**config.mk**
```make
export PLATFORM = ihp-sg13g2
export DESIGN_NAME = i2c_register_access
export DESIGN_NICKNAME = d
export VERILOG_FILES = /design/src/rtl/i2c_access_pkg.sv /design/src/rtl/i2c_byte_slicer.sv /design/src/rtl/i2c_register_access.sv
export SDC_FILE = /design/constraint.sdc
export NUM_CORES = 1
export LEC_CHECK = 0
export BUFFER_PORTS_ARGS = -buffer_cell sg13g2_buf_2
export CAP_MARGIN = 20
export CORE_MARGIN = 24
export CORE_UTILIZATION = 58
export CTS_CLUSTER_DIAMETER = 50
export DETAILED_ROUTE_END_ITERATION = 8
export PLACE_DENSITY = 0.95
export SETUP_SLACK_MARGIN = 0.1
export SLEW_MARGIN = 20
export SYNTH_ARGS = -nofsm -noshare
export SYNTH_HDL_FRONTEND = slang
export SYNTH_SLANG_ARGS = --single-unit
```
**constraint.sdc**
```tcl
create_clock -name clk -period 3.2 [get_ports clk]
set_input_delay 0.16 -clock clk [delete_from_list [all_inputs] [get_ports clk]]
set_output_delay 0.16 -clock clk [all_outputs]
set_load 0.02 [all_outputs]
```
**src/rtl/i2c_access_pkg.sv**
```systemverilog
// Shared types and constants for the I2C register access controller.
package i2c_access_pkg;

  // Controller states: each byte uses an ISSUE state and its paired WAIT state.
  typedef enum logic [3:0] {
    IDLE,
    SADDR_W,
    SADDR_W_WAIT,
    RADDR,
    RADDR_WAIT,
    WDATA,
    WDATA_WAIT,
    SADDR_R,
    SADDR_R_WAIT,
    RDATA,
    RDATA_WAIT,
    CHECK,
    RETRY
  } state_e;

  // Completion codes reported on reg_op_err.
  typedef enum logic [1:0] {
    ERR_OK     = 2'd0,
    ERR_NACK   = 2'd1,
    ERR_VERIFY = 2'd2
  } err_e;

  // R/W bit appended to the 7-bit device address.
  localparam logic RW_WRITE = 1'b0;
  localparam logic RW_READ  = 1'b1;

  // Slave-address byte as it goes on the wire.
  function automatic logic [7:0] saddr_byte(input logic [6:0] dev, input logic rw);
    return {dev, rw};
  endfunction

endpackage

```
**src/rtl/i2c_byte_slicer.sv**
```systemverilog
// Byte selection (MSB first) from the latched register address or write data,
// and placement of received bytes into the read-data vector.
module i2c_byte_slicer #(
  parameter int ADDR_BYTES = 1,
  parameter int DATA_BYTES = 1
) (
  input  logic [8*ADDR_BYTES-1:0] addr_vec,
  input  logic [8*DATA_BYTES-1:0] data_vec,
  input  logic                    sel_data,
  input  logic [2:0]              idx,
  output logic [7:0]              byte_out,
  input  logic [8*DATA_BYTES-1:0] rdata_cur,
  input  logic [7:0]              rx_byte,
  output logic [8*DATA_BYTES-1:0] rdata_next
);

  // Pick byte idx of the selected vector; byte 0 is the most significant.
  always_comb begin
    byte_out = '0;
    for (int k = 0; k < ADDR_BYTES; k++) begin
      if (!sel_data && idx == 3'(k)) byte_out = addr_vec[8*(ADDR_BYTES-1-k) +: 8];
    end
    for (int k = 0; k < DATA_BYTES; k++) begin
      if (sel_data && idx == 3'(k)) byte_out = data_vec[8*(DATA_BYTES-1-k) +: 8];
    end
  end

  // Read byte idx lands in the same MSB-first position it was sent from.
  always_comb begin
    rdata_next = rdata_cur;
    for (int k = 0; k < DATA_BYTES; k++) begin
      if (idx == 3'(k)) rdata_next[8*(DATA_BYTES-1-k) +: 8] = rx_byte;
    end
  end

endmodule

```
**src/rtl/i2c_register_access.sv**
```systemverilog
// Register-level I2C transactions (write, read, optional read-back verify,
// bounded retry) built on an external byte-level send engine.
module i2c_register_access
  import i2c_access_pkg::*;
#(
  parameter int ADDR_BYTES  = 1,
  parameter int DATA_BYTES  = 1,
  parameter int VERIFY_EN   = 0,
  parameter int MAX_RETRIES = 0
) (
  input  logic                    clk,
  input  logic                    rst,
  input  logic [6:0]              i2c_addr,
  input  logic [8*ADDR_BYTES-1:0] reg_addr,
  input  logic [8*DATA_BYTES-1:0] reg_wdata,
  input  logic                    reg_op_rd,
  input  logic                    reg_op_start,
  output logic                    reg_op_ready,
  output logic                    reg_op_done,
  output logic [1:0]              reg_op_err,
  output logic [8*DATA_BYTES-1:0] reg_rdata,
  output logic [7:0]              tx_data,
  output logic                    i2c_start,
  output logic                    i2c_stop,
  output logic                    i2c_read,
  output logic                    i2c_read_nack,
  output logic                    tx_start,
  input  logic                    i2c_send_done,
  input  logic                    i2c_send_ready,
  input  logic [7:0]              rx_data,
  input  logic                    i2c_ack_err
);

  state_e                  state, state_nxt;
  logic [2:0]              cnt, cnt_nxt;
  logic [2:0]              retry_cnt;
  logic [6:0]              addr_q;
  logic [8*ADDR_BYTES-1:0] reg_addr_q;
  logic [8*DATA_BYTES-1:0] wdata_q;
  logic                    rd_q;
  logic                    verify_q;
  logic                    nack_q;
  logic                    ready_q;

  logic                    sel_data;
  logic [7:0]              slice_byte;
  logic [8*DATA_BYTES-1:0] rdata_nxt;

  logic                    accept, shift_rx, nack_set, verify_start, retry_go, finish;
  err_e                    fail_code;

  logic in_read, last_addr, last_data, nacked;
  assign in_read   = rd_q | verify_q;
  assign last_addr = (cnt == 3'(ADDR_BYTES-1));
  assign last_data = (cnt == 3'(DATA_BYTES-1));
  assign nacked    = i2c_send_done & i2c_ack_err;

  assign reg_op_ready = ready_q & i2c_send_ready;

  // Outcome of the attempt that just ended; a NACK takes precedence.
  always_comb begin
    fail_code = ERR_OK;
    if (nack_q)                                 fail_code = ERR_NACK;
    else if (verify_q && reg_rdata != wdata_q)  fail_code = ERR_VERIFY;
  end

  i2c_byte_slicer #(
    .ADDR_BYTES (ADDR_BYTES),
    .DATA_BYTES (DATA_BYTES)
  ) u_slicer (
    .addr_vec   (reg_addr_q),
    .data_vec   (wdata_q),
    .sel_data   (sel_data),
    .idx        (cnt),
    .byte_out   (slice_byte),
    .rdata_cur  (reg_rdata),
    .rx_byte    (rx_data),
    .rdata_next (rdata_nxt)
  );

  // State register and per-phase byte counter.
  // NOTE: sequential state uses non-blocking (<=) so every flop samples pre-edge values.
  always_ff @(posedge clk or posedge rst) begin
    if (rst) begin
      state <= IDLE;
      cnt   <= '0;
    end else begin
      state <= state_nxt;
      cnt   <= cnt_nxt;
    end
  end

  // Byte-engine outputs and next-state decode.
  // NOTE: every signal gets a default first so no path through the case infers a latch.
  always_comb begin
    state_nxt     = state;
    cnt_nxt       = cnt;
    tx_data       = '0;
    i2c_start     = 1'b0;
    i2c_stop      = 1'b0;
    i2c_read      = 1'b0;
    i2c_read_nack = 1'b0;
    sel_data      = 1'b0;
    accept        = 1'b0;
    shift_rx      = 1'b0;
    nack_set      = 1'b0;
    verify_start  = 1'b0;
    retry_go      = 1'b0;
    finish        = 1'b0;

    tx_start = (state == SADDR_W) || (state == RADDR) || (state == WDATA) ||
               (state == SADDR_R) || (state == RDATA);

    // Byte attributes stay stable across the ISSUE and WAIT state of a byte.
    case (state)
      SADDR_W, SADDR_W_WAIT: begin
        tx_data   = saddr_byte(addr_q, RW_WRITE);
        i2c_start = 1'b1;
      end
      RADDR, RADDR_WAIT: tx_data = slice_byte;
      WDATA, WDATA_WAIT: begin
        sel_data = 1'b1;
        tx_data  = slice_byte;
        i2c_stop = last_data;
      end
      SADDR_R, SADDR_R_WAIT: begin
        tx_data   = saddr_byte(addr_q, RW_READ);
        i2c_start = 1'b1;
      end
      RDATA, RDATA_WAIT: begin
        i2c_read      = 1'b1;
        i2c_read_nack = last_data;
        i2c_stop      = last_data;
      end
      default: ;
    endcase

    case (state)
      IDLE: begin
        if (reg_op_start && reg_op_ready) begin
          accept    = 1'b1;
          cnt_nxt   = '0;
          state_nxt = SADDR_W;
        end
      end
      SADDR_W: state_nxt = SADDR_W_WAIT;
      SADDR_W_WAIT: begin
        if (nacked) begin
          nack_set  = 1'b1;
          state_nxt = CHECK;
        end else if (i2c_send_done) begin
          cnt_nxt   = '0;
          state_nxt = RADDR;
        end
      end
      RADDR: state_nxt = RADDR_WAIT;
      RADDR_WAIT: begin
        if (nacked) begin
          nack_set  = 1'b1;
          state_nxt = CHECK;
        end else if (i2c_send_done) begin
          if (last_addr) begin
            cnt_nxt   = '0;
            state_nxt = in_read ? SADDR_R : WDATA;
          end else begin
            cnt_nxt   = cnt + 3'd1;
            state_nxt = RADDR;
          end
        end
      end
      WDATA: state_nxt = WDATA_WAIT;
      WDATA_WAIT: begin
        if (nacked) begin
          nack_set  = 1'b1;
          state_nxt = CHECK;
        end else if (i2c_send_done) begin
          if (!last_data) begin
            cnt_nxt   = cnt + 3'd1;
            state_nxt = WDATA;
          end else if (VERIFY_EN != 0) begin
            cnt_nxt      = '0;
            verify_start = 1'b1;
            state_nxt    = SADDR_W;
          end else begin
            state_nxt = CHECK;
          end
        end
      end
      SADDR_R: state_nxt = SADDR_R_WAIT;
      SADDR_R_WAIT: begin
        if (nacked) begin
          nack_set  = 1'b1;
          state_nxt = CHECK;
        end else if (i2c_send_done) begin
          cnt_nxt   = '0;
          state_nxt = RDATA;
        end
      end
      RDATA: state_nxt = RDATA_WAIT;
      RDATA_WAIT: begin
        // The master drives ACK/NACK on reads, so i2c_ack_err is not meaningful here.
        if (i2c_send_done) begin
          shift_rx = 1'b1;
          if (last_data) begin
            state_nxt = CHECK;
          end else begin
            cnt_nxt   = cnt + 3'd1;
            state_nxt = RDATA;
          end
        end
      end
      CHECK: begin
        if (fail_code != ERR_OK && retry_cnt != 3'(MAX_RETRIES)) begin
          retry_go  = 1'b1;
          state_nxt = RETRY;
        end else begin
          finish    = 1'b1;
          state_nxt = IDLE;
        end
      end
      RETRY: begin
        cnt_nxt   = '0;
        state_nxt = SADDR_W;
      end
      default: state_nxt = IDLE;
    endcase
  end

  // Request latches, retry bookkeeping, read data and completion reporting.
  always_ff @(posedge clk or posedge rst) begin
    if (rst) begin
      ready_q     <= 1'b0;
      reg_op_done <= 1'b0;
      reg_op_err  <= ERR_OK;
      reg_rdata   <= '0;
      addr_q      <= '0;
      reg_addr_q  <= '0;
      wdata_q     <= '0;
      rd_q        <= 1'b0;
      verify_q    <= 1'b0;
      nack_q      <= 1'b0;
      retry_cnt   <= '0;
    end else begin
      ready_q     <= (state_nxt == IDLE);
      reg_op_done <= finish;
      if (accept) begin
        addr_q     <= i2c_addr;
        reg_addr_q <= reg_addr;
        wdata_q    <= reg_wdata;
        rd_q       <= reg_op_rd;
        verify_q   <= 1'b0;
        nack_q     <= 1'b0;
        retry_cnt  <= '0;
        reg_op_err <= ERR_OK;
      end
      if (nack_set)     nack_q   <= 1'b1;
      if (verify_start) verify_q <= 1'b1;
      if (retry_go) begin
        retry_cnt <= retry_cnt + 3'd1;
        verify_q  <= 1'b0;
        nack_q    <= 1'b0;
      end
      if (shift_rx) reg_rdata  <= rdata_nxt;
      if (finish)   reg_op_err <= fail_code;
    end
  end

endmodule

```
======== Word level (Yosys, flattened, before mapping) ========
Cells that the tools add are included.
Widths: inputs -> output; s select.
operators by class
  add/sub/neg operators ................... 2
  equality and inequality tests ........... 19
  multiplexer cells ....................... 54
  bitwise gates (word level) .............. 3
  reductions and logical operators ........ 30
operator list
  kind                 number
  $pmux 4 s13          1
  $mux 4               12
  $mux 3               12
  $pmux 8 s3           1
  $eq 4x4->1 const B   5
  $mux 1               19
  $pmux 3 s6           1
  $eq 4x3->1 const B   4
  $mux 8               2
  $reduce_or 4->1      4
  $mux 2               6
  $ne 2x2->1 const B   5
  $reduce_or 2->1      5
  $eq 4x2->1 const B   2
  $logic_not 4->1      2
  $ne 8x8->1           1
  $reduce_and 7->1     1
  $add 3x1->3 const B  2
  $reduce_bool 2->1    3
  $reduce_bool 3->1    2
  $reduce_bool 6->1    1
  $logic_and 1x1->1    5
  $eq 4x1->1 const B   1
  $logic_or 1x1->1     4
  6 further kinds      7
storage, ports and cells
  register bits ........................... 48
  bits of input ports ..................... 38
  word-level logic and storage cells ...... 121

======== Depth between registers and ports, before layout ========
Gate-level depths: netlist of run 1.
  depth after elaboration ................. 9
  depth in mapped cells ................... 8
  depth with buffers taken out ............ 5

======== Hierarchy ========
From an unflattened synthesis of run 1, not the netlist that was laid out.
second synthesis, totals
  cells, all modules ...................... 327
  area total of the unflattened synthesis .. 5257.5 um2
modules (own cells, without submodules)
  module               instances  cells an instance  area an instance (um2)  sequential area each (um2)
  i2c_register_access  1          291                4809.3                  2253.5
  i2c_byte_slicer      1          36                 448.2                   0.0

======== Worst setup path after synthesis of run 1 ========
OpenSTA, ideal clock, no wires.
  path kind ............................... register to output
  start ................................... register state[2]
  end ..................................... output tx_data[1]
  arrival ................................. 0.944 ns
  data required time ...................... 3.040 ns
  path slack .............................. 2.096 ns
  stages on the path, launching flop included .. 8
  path buffers ............................ 3
  cells stage by stage .................... dfrbpq_1 -> buf_4 -> buf_2 -> mux2_1 -> o21ai_1 -> buf_2 -> a22oi_1 -> inv_1
between the ends
  longest elaborated chain between the ends .. 8
ends and longest elaborated chain
  item                    line                        RTL
  from (decl)             i2c_register_access.sv:34   state_e state, state_nxt;
  from (signal assigned)  i2c_register_access.sv:88   state <= state_nxt;
  $eq 4x3->1              i2c_register_access.sv:115  case (state)
  $reduce_or 2->1         -
  $mux 1                  i2c_register_access.sv:115
  $logic_not 1->1         i2c_byte_slicer.sv:21       if (!sel_data && idx == 3'(k)) byte_out = addr_vec[8*(ADDR_BYTES-1-k) +: 8];
  $logic_and 1x1->1       i2c_byte_slicer.sv:21
  $mux 8                  i2c_byte_slicer.sv:21
  $mux 8                  i2c_byte_slicer.sv:24       if (sel_data && idx == 3'(k)) byte_out = data_vec[8*(DATA_BYTES-1-k) +: 8];
  $pmux 8 s3 *            i2c_register_access.sv:115
  to (decl)               i2c_register_access.sv:22   output logic [7:0] tx_data,
Every way passes the cells marked *; elsewhere a longest branch is shown, timed or not.

======== Worst setup path in the final report of run 1 ========
  start ................................... register state[0]
  end ..................................... output tx_data[4]
Same word-level chain as after synthesis.

==> results of run 1 <==
-- worst max path at each step --
stage	start	end	slack (ns)	cells after the start
floorplan	rst	addr_q[0]	2.03	1
global placement	state[0]	tx_data[7]	1.63	8
detailed placement	state[0]	tx_data[2]	1.54	8
CTS	state[0]	tx_data[4]	1.28	8
global route	state[0]	tx_data[2]	1.08	8
finish	state[0]	tx_data[4]	1.27	8
-- metrics by stage --
| step | util (%) | setup slack, ns |
|---|---|---|
| 3_5_place_dp | 68.2 | 1.54 |
| 5_1_grt | 70.2 | 1.08 |
| 6_report | 70.2 | 1.27 |
| 2_1_floorplan | - | 2.03 |
| 3_3_place_gp | 68.2 | 1.63 |
| 4_1_cts | 70.2 | 1.28 |
-- where the power goes --
part / switching (W) / internal, W
logic: 0.000521 / 0.000420
clock network: 0.000120 / 0.000105
registers: 0.000107 / 0.00115
-- cell usage after synthesis (all sizes together) --
library cell | number | share of area [%]
a21o | 5 | 1.4
a21oi | 5 | 1.0
a221oi | 3 | 0.98
a22oi | 11 | 2.7
and2 | 5 | 1.0
and3 | 1 | 0.29
buf | 16 | 4.0
dfrbpq | 46 | 51
inv | 14 | 1.7
mux2 | 40 | 16
nand2 | 10 | 1.6
nand2b | 11 | 2.4
nand3 | 12 | 2.5
nand3b | 1 | 0.29
nand4 | 3 | 0.74
nor2 | 12 | 2.0
nor2b | 5 | 1.0
nor3 | 5 | 1.2
nor4 | 3 | 0.98
o21ai | 16 | 3.3
or2 | 2 | 0.41
or3 | 4 | 1.1
or4 | 2 | 0.65
tielo | 1 | 0.16
xnor2 | 4 | 1.3
-- sequential cells by signal (all words and copies together), names as in the netlist, 3 cells and up --
signal / flops
cnt: 3
reg_rdata: 8
wdata_q: 8
retry_cnt: 3
reg_addr_q: 8
addr_q: 7
state: 4
-- cell type report --
| type | count | area (µm²) | area share (%) |
|---|---|---|---|
| multi-input combinational | 160 | 1920 | 37.7 |
| clock inverter | 2 | 10.9 | 0.214 |
| inverter | 14 | 76.2 | 1.49 |
| timing repair buffer | 81 | 699 | 13.7 |
| sequential | 46 | 2250 | 44.2 |
| tie | 1 | 7.26 | 0.142 |
| clock buffer | 9 | 131 | 2.56 |
-- cells by family (layout without fill, tap and decap cells) --
family	Yosys count	after routing	synth area share, %
mux	40	40	16.4
compound gates	40	40	9.39
buf+inv	30	106	5.77
simple gates	76	76	16.2
other cells	1	1	0.164
xor+xnor	4	4	1.31
flops	46	46	50.8
-- layout by cell type (no fill, tap or decap), drive strengths merged, types with 10 or more instances in the layout --
| cell | instances |
|---|---|
| nand2b | 11 |
| nand2 | 10 |
| nand3 | 12 |
| nor2 | 12 |
| mux2 | 40 |
| a22oi | 11 |
| inv | 16 |
| o21ai | 16 |
| buf | 90 |
| dfrbpq | 46 |
-- metal layers --
metal	share of wire (%)	routed length, µm
Metal3	43	3850
Metal2	53	4750
Metal4	3.3	293
Metal5	0	0
==> results.yml, run 1 <==
run_status:
  status: "finished clean"
clocking:
  cts_tree: "built"
  cts-root-buf: "buf_4"
  cts.sinks: 46
  ctsHoldBuffers: 0
  post_cts_resize_count: 0
  clockBufferDepth: 2
  cts_setup_buffers: 0
  cts.clk_slew.worst_paths_ns: 0.05
  cts-htree-levels: 3
  clk_latency_ns: 0.23
  numCtsBuffers: 9
grt:
  grt.busiest_layer: "Metal2"
  grt_pass1_vias: 2077
  grt_pass1_wl_um: 13800
  antenna_found_initial: 0
  use_metal3_pct: 9.92
  grt_use_metal2_pct: 18.1
  grt_max_degree: 9
  metal4_usage_pct: 0
  grt_overflow: 0
  grt_usage_pct: 6.76
critical_path:
  cp_slowest_cell: "o21ai_1"
  cp_cell_sequence: "buf_1 > buf_1 > nand2_1 > mux2_1 > o21ai_1 > a22oi_1 > inv_1 > buf_2"
  crit_buf_inv: 4
  start_kind: "register"
  critPathKind: "register to output pin"
  path_common_cell: "buf_1"
  path_delay_family: "compound AO/OA/AOI/OAI gates"
  required_ns: 3.04
  critPathMaxStageDelay_ns: 0.34
  regToRegEndpoint: "retry_cnt[2]"
  reg2reg_setup_slack_ns: 1.72
  path_max_fanout: 8
  crit_arrival_ns: 1.77
  reg2reg_depth: 7
  timing.rr.start: "state[0]"
  cp-end-kind: "output pin"
sta:
  setup_violations: 0
  worst_slew_pin_slew_ns: 0.454
  holdWs_ns: 0.122
  drv_fanout: 0
  fin_skew_ns: 0.00632
  fmax_mhz: 519
  setup-tns-final_ns: 0
  slew_viol_final: 0
  rsz0062_at_grt: "no"
  relSlewSlack_pct: 81.9
  fin_crit_sh_pct: 60.3
  fin_crit_ns: 1.93
  hold_violations: 0
detailed_routing:
  first_pass_iters: 4
  viasPerCell: 6.30
  drc_errors: 0
  routed_wirelength_um: 8900
  avgRoutedWirePerCell_um: 28.4
  vias: 1972
  first_iter_violations: 167
  ant_nets: 0
power_and_ir_drop:
  pwr_density_cell_nw_per_um2: 475
  p_leak_nw: 168
  peakVddDrop_uv: 3750
  power_w: 0.00242
hold_path:
  hold_class: "input pin to register"
  hold_end: "addr_q[6]"
  worstHoldStart: "i2c_addr[6]"
  worstHoldPathCells: 2
die:
  row_count: 22
  core_um2: 7260
  start_util_pct: 61.1
  dieWidth_um: 135
  die_h_um: 135
  dieArea_um2: 18400
  taps: 0
  io_pins: 63
logic_synthesis:
  syn-instance-count: 237
  yosys_warnings: 1
  post_synth.cell_area_avg_um2: 18.7
  synth-seq-area-share_pct: 50.8
  synth_seq_cells: 46
  synth_cell_types: 31
  syn_nets: 275
  netlist_area_um2: 4440
finish:
  fillers: 336
  layout-drive-gt1-share_pct: 23.6
  synthToLayoutAreaGrowth_pct: 14.9
  diodes: 0
  stdcell_area_um2: 5100
  final_nets: 351
  stdcell_count: 313
placement:
  place_area_um2: 4960
  place_inst: 302
  dp_hpwl_um: 7250
  io_buffers: 61
  gp_congestion: 0.516
run:
  max_cap_viol_count: 0
No activity file was read; power rests on OpenSTA's default activity.
==> inputs of run 2 (changes only) <==
--- a/config.mk
+++ b/config.mk
@@ -7,11 +7,12 @@
 export LEC_CHECK = 0
 export BUFFER_PORTS_ARGS = -buffer_cell sg13g2_buf_2
 export CAP_MARGIN = 20
+export CORE_ASPECT_RATIO = 0.5
 export CORE_MARGIN = 24
-export CORE_UTILIZATION = 58
+export CORE_UTILIZATION = 54
 export CTS_CLUSTER_DIAMETER = 50
 export DETAILED_ROUTE_END_ITERATION = 8
-export PLACE_DENSITY = 0.95
+export PLACE_DENSITY = 0.92
 export SETUP_SLACK_MARGIN = 0.1
 export SLEW_MARGIN = 20
 export SYNTH_ARGS = -nofsm -noshare
==> constraint.sdc (replaced) <==
create_clock -name clk -period 1.8 [get_ports clk]
set_input_delay 0.09 -clock clk [delete_from_list [all_inputs] [get_ports clk]]
set_output_delay 0.09 -clock clk [all_outputs]
set_load 0.02 [all_outputs]
==> run 2 against run 1 <==
Net effect:
- die area rose by 7.6%
- global-route usage down 0.57 points
- count of clock-buffer cells in the layout unchanged
- sequential share of layout area shrank 0.61 points
- non-clock buffer count rose by 5
- clock skew decreased by 0.0024 ns
- register-to-register slack lost 1.4 ns
- largest power group unchanged
- flip-flop and latch count stayed put
- critical path depth did not move
- combinational power is 85% higher
- worst setup slack worse by 1.1 ns
- routed wire length grew 4.7%
==> results.yml, run 2 (same netlist as run 1, synthesis figures left out) <==
run_status:
  status: "finished clean"
clocking:
  post_cts_resize_count: 0
  cts.clk_slew.worst_paths_ns: 0.05
  numCtsBuffers: 9
  cts-root-buf: "buf_4"
  ctsHoldBuffers: 0
  cts_tree: "built"
  cts.sinks: 46
  clk_latency_ns: 0.23
  clockBufferDepth: 2
  cts-htree-levels: 3
die:
  die_h_um: 112
  start_util_pct: 57.3
  core_um2: 7750
  row_count: 16
  taps: 0
  dieWidth_um: 176
  dieArea_um2: 19800
  io_pins: 63
hold_path:
  hold_class: "input pin to register"
  worstHoldPathCells: 2
  worstHoldStart: "reg_op_rd"
  hold_end: "rd_q"
critical_path:
  reg2reg_depth: 7
  critPathMaxStageDelay_ns: 0.26
  required_ns: 1.71
  regToRegEndpoint: "cnt[1]"
  path_max_fanout: 8
  cp_slowest_cell: "dfrbpq_1"
  reg2reg_setup_slack_ns: 0.30
  timing.rr.start: "state[2]"
  path_delay_family: "buffers and inverters"
  critPathKind: "register to output pin"
  start_kind: "register"
  crit_buf_inv: 4
  cp-end-kind: "output pin"
  cp_cell_sequence: "buf_1 > nor2b_1 > nand2_1 > o21ai_1 > buf_8 > a22oi_1 > inv_1 > buf_2"
  crit_arrival_ns: 1.49
grt:
  grt_pass1_vias: 2036
  antenna_found_initial: 0
  grt_overflow: 0
  grt_max_degree: 9
  grt_usage_pct: 6.19
  grt_pass1_wl_um: 13800
detailed_routing:
  routed_wirelength_um: 9320
  drc_errors: 0
  first_iter_violations: 178
  routed-wl-metal3_um: 3440
  avgRoutedWirePerCell_um: 29.3
  metal4_length_um: 447
  first_pass_iters: 4
  ant_nets: 0
  wl_metal2_um: 5410
  vias: 2062
  viasPerCell: 6.48
finish:
  fillers: 351
  multi_input_area_um2: 1920
  synthToLayoutAreaGrowth_pct: 16.5
  mostFrequentLayoutCell: "buf_2"
  seqCellArea_um2: 2250
  largestRegisters: "reg_addr_q (8), reg_rdata (8), wdata_q (8)"
  final_nets: 356
  layout-drive-gt1-share_pct: 24.8
  diodes: 0
  final_cell_mix: "buf_2, dfrbpq_1, mux2_1"
placement:
  pre_cts_ws_ns: 0.349
  dp_hpwl_um: 7440
  gp_congestion: 0.526
  io_buffers: 61
sta:
  worst_slew_pin_slew_ns: 0.521
  drv_fanout: 0
  fin_crit_ns: 1.58
  fmax_mhz: 632
  relSlewSlack_pct: 79.2
  fin_crit_sh_pct: 87.9
  rsz0062_at_grt: "no"
  fin_skew_ns: 0.00396
  setup-tns-final_ns: 0
  slew_viol_final: 0
  holdWs_ns: 0.0522
  hold_violations: 0
  setup_violations: 0
  finalWorstSetupSlack_ns: 0.218
run:
  max_cap_viol_count: 0
power_and_ir_drop:
  peakVddDrop_uv: 11700
  p_leak_nw: 199
  pwr_density_cell_nw_per_um2: 848
  power_w: 0.00438
run 2: worst max-delay path by stage:
stage                  start  cells past startpoint            end
floorplan                rst                      1      addr_q[0]
global placement    state[3]                      5  reg_addr_q[6]
detailed placement  state[2]                      7         cnt[1]
CTS                 state[3]                      7     tx_data[7]
global route        state[3]                      8     tx_data[7]
finish              state[3]                      8     tx_data[5]
run 2: final cells by class:
cell class,count,area share (%)
Multi-Input combinational cell,160,37.2
Tie cell,1,0.140
Clock buffer,9,2.53
Sequential cell,46,43.6
Timing Repair Buffer,86,14.9
Clock inverter,2,0.211
Inverter,14,1.47
run 2: worst reg2reg max path, stage delays in order (launching register included):
cell,delay [ns]
dfrbpq_1,0.27
buf_1,0.17
buf_1,0.18
or3_1,0.15
nand2b_1,0.08
nand3_1,0.21
nor4_1,0.22
a21o_1,0.11
run 2: what timing repair did:
item	in CTS	in global routing
hold endpoints to repair	0	0
setup buffers	0	1
setup endpoints to repair	0	8
run 2: per-stage QoR:
stage / area [µm²] / std cells / utilization (%)
floorplan: 4440 / 237 / -
global placement: 5000 / 306 / 64.6
detailed placement: 5000 / 306 / 64.6
CTS: 5150 / 317 / 66.4
global route: 5170 / 318 / 66.7
finish: 5170 / 318 / 66.7
run 2: where the power goes:
part           internal (W)  switching [W]
Sequential          0.00204       0.000201
Clock              0.000187       0.000213
Combinational      0.000797       0.000944
run 2: layer usage:
layer   up-vias  track usage (%)  part of all wire, %
Metal1     1029                -                    -
Metal2      947             18.2                   58
Metal3       84             7.92                   37
Metal5        -                0                 0.27
Metal4        2                0                  4.8
==> inputs of run 3 (changes only) <==
--- a/config.mk
+++ b/config.mk
@@ -13,6 +13,7 @@
 export CTS_CLUSTER_DIAMETER = 50
 export DETAILED_ROUTE_END_ITERATION = 8
 export PLACE_DENSITY = 0.92
+export REMOVE_ABC_BUFFERS = 1
 export SETUP_SLACK_MARGIN = 0.1
 export SLEW_MARGIN = 20
 export SYNTH_ARGS = -nofsm -noshare
==> run 3 against run 2 <==
Net effect:
- largest cell class unchanged
- highest routed layer unchanged
- maximum frequency increased by 2.1%
- sequential share of layout area increased by 0.26 points
- via count increased by 3.3%
- critical endpoint is now tx_data[4]
- non-clock buffer count decreased by 1
- sequential power about the same
==> results.yml, run 3 (same netlist as run 1, synthesis figures left out) <==
detailed_routing:
  vias: 2130
  wl_metal2_um: 5610
  avgRoutedWirePerCell_um: 30.7
  metal4_length_um: 579
  first_iter_violations: 187
  viasPerCell: 6.72
  routed-wl-metal3_um: 3510
  routed_wirelength_um: 9720
  first_pass_iters: 6
  drc_errors: 0
  ant_nets: 0
sta:
  setup_violations: 0
  setup-tns-final_ns: 0
  rsz0062_at_grt: "no"
  fin_crit_ns: 1.55
  fin_crit_sh_pct: 86.1
  slew_viol_final: 0
  hold_violations: 0
  relSlewSlack_pct: 86.6
  finalWorstSetupSlack_ns: 0.250
  fmax_mhz: 645
  worst_slew_pin_slew_ns: 0.335
  drv_fanout: 0
  fin_skew_ns: 0.00694
critical_path:
  critPathMaxStageDelay_ns: 0.27
  path_common_cell: "buf_2"
  path_delay_family: "buffers and inverters"
  crit_arrival_ns: 1.46
  cp_cell_sequence: "buf_2 > buf_1 > mux2_1 > o21ai_1 > buf_4 > a22oi_1 > inv_1 > buf_2"
  crit_buf_inv: 5
  start_kind: "register"
  cp_slowest_cell: "dfrbpq_1"
  critPathKind: "register to output pin"
  required_ns: 1.71
  path_max_fanout: 8
  cp-end-kind: "output pin"
finish:
  mostFrequentLayoutCell: "buf_2"
  stdcell_count: 317
  final_cell_mix: "buf_2, dfrbpq_1, mux2_1"
  seqCellArea_um2: 2250
  diodes: 0
  final_nets: 355
  stdcell_area_um2: 5140
  synthToLayoutAreaGrowth_pct: 15.8
  multi_input_area_um2: 1920
  fillers: 360
  layout-drive-gt1-share_pct: 24.3
  largestRegisters: "reg_addr_q (8), reg_rdata (8), wdata_q (8)"
grt:
  grt_usage_pct: 6.75
  grt_overflow: 0
  grt_pass1_vias: 2098
  grt_max_degree: 9
  grt_pass1_wl_um: 14900
  antenna_found_initial: 0
die:
  io_pins: 63
  die_h_um: 112
  dieWidth_um: 176
  dieArea_um2: 19800
  taps: 0
  core_um2: 7750
  row_count: 16
  start_util_pct: 57.3
clocking:
  numCtsBuffers: 9
  cts_setup_buffers: 0
  cts-htree-levels: 3
  cts.clk_slew.worst_paths_ns: 0.05
  cts.sinks: 46
  clockBufferDepth: 2
  cts_tree: "built"
  cts-root-buf: "buf_4"
  ctsHoldBuffers: 0
  clk_latency_ns: 0.23
placement:
  dp_hpwl_um: 7640
  pre_cts_ws_ns: 0.393
  gp_congestion: 0.504
  io_buffers: 61
  place_inst: 306
  place_area_um2: 4990
power_and_ir_drop:
  power_w: 0.00438
  peakVddDrop_uv: 15700
  p_leak_nw: 199
  pwr_density_cell_nw_per_um2: 852
run_status:
  status: "finished clean"
hold_path:
  hold_class: "input pin to register"
run:
  max_cap_viol_count: 0
## run 3: worst paths after layout
path                               from            to  slack [ns]  cells after the start
hold reg to reg            reg_rdata[2]  reg_rdata[2]        0.32                      1
min in group asynchronous           rst     addr_q[6]        0.18                      2
hold / removal             reg_wdata[4]    wdata_q[4]        0.05                      2
max in group asynchronous           rst          rd_q        1.10                      4
setup / recovery               state[2]    tx_data[4]        0.25                      8
setup reg to reg               state[1]  reg_rdata[7]        0.35                      7
## run 3: layout make-up
class | count | share of cell area [%]
multi-input combinational | 160 | 37.4
inverter | 14 | 1.48
sequential | 46 | 43.9
clock inverter | 2 | 0.212
timing repair buffer | 85 | 14.4
clock buffer | 9 | 2.54
tie | 1 | 0.141
## run 3: power breakdown
group | switching (W) | internal [W]
sequential | 0.000209 | 0.00204
clock | 0.000225 | 0.000187
combinational | 0.000949 | 0.000770
## run 3: layer usage
metal / GRT usage, % / share of wire (%)
Metal2: 19.8 / 58
Metal3: 8.43 / 36
Metal4: 0.350 / 6.0
Metal5: 0 / 0.21
## run 3: metrics by stage
| stage | hold WS [ns] | utilization [%] |
|---|---|---|
| 6_report | 0.0456 | 66.3 |
| 5_1_grt | 0.0116 | 66.3 |
| 4_1_cts | 0.0349 | 66.2 |
| 3_3_place_gp | 0.281 | 64.3 |
| 2_1_floorplan | 0.221 | - |
| 3_5_place_dp | 0.284 | 64.3 |
## run 3: what timing repair did
item	CTS	global route
hold endpoints to repair	0	0
setup endpoints to repair	0	8
resized for setup	0	4
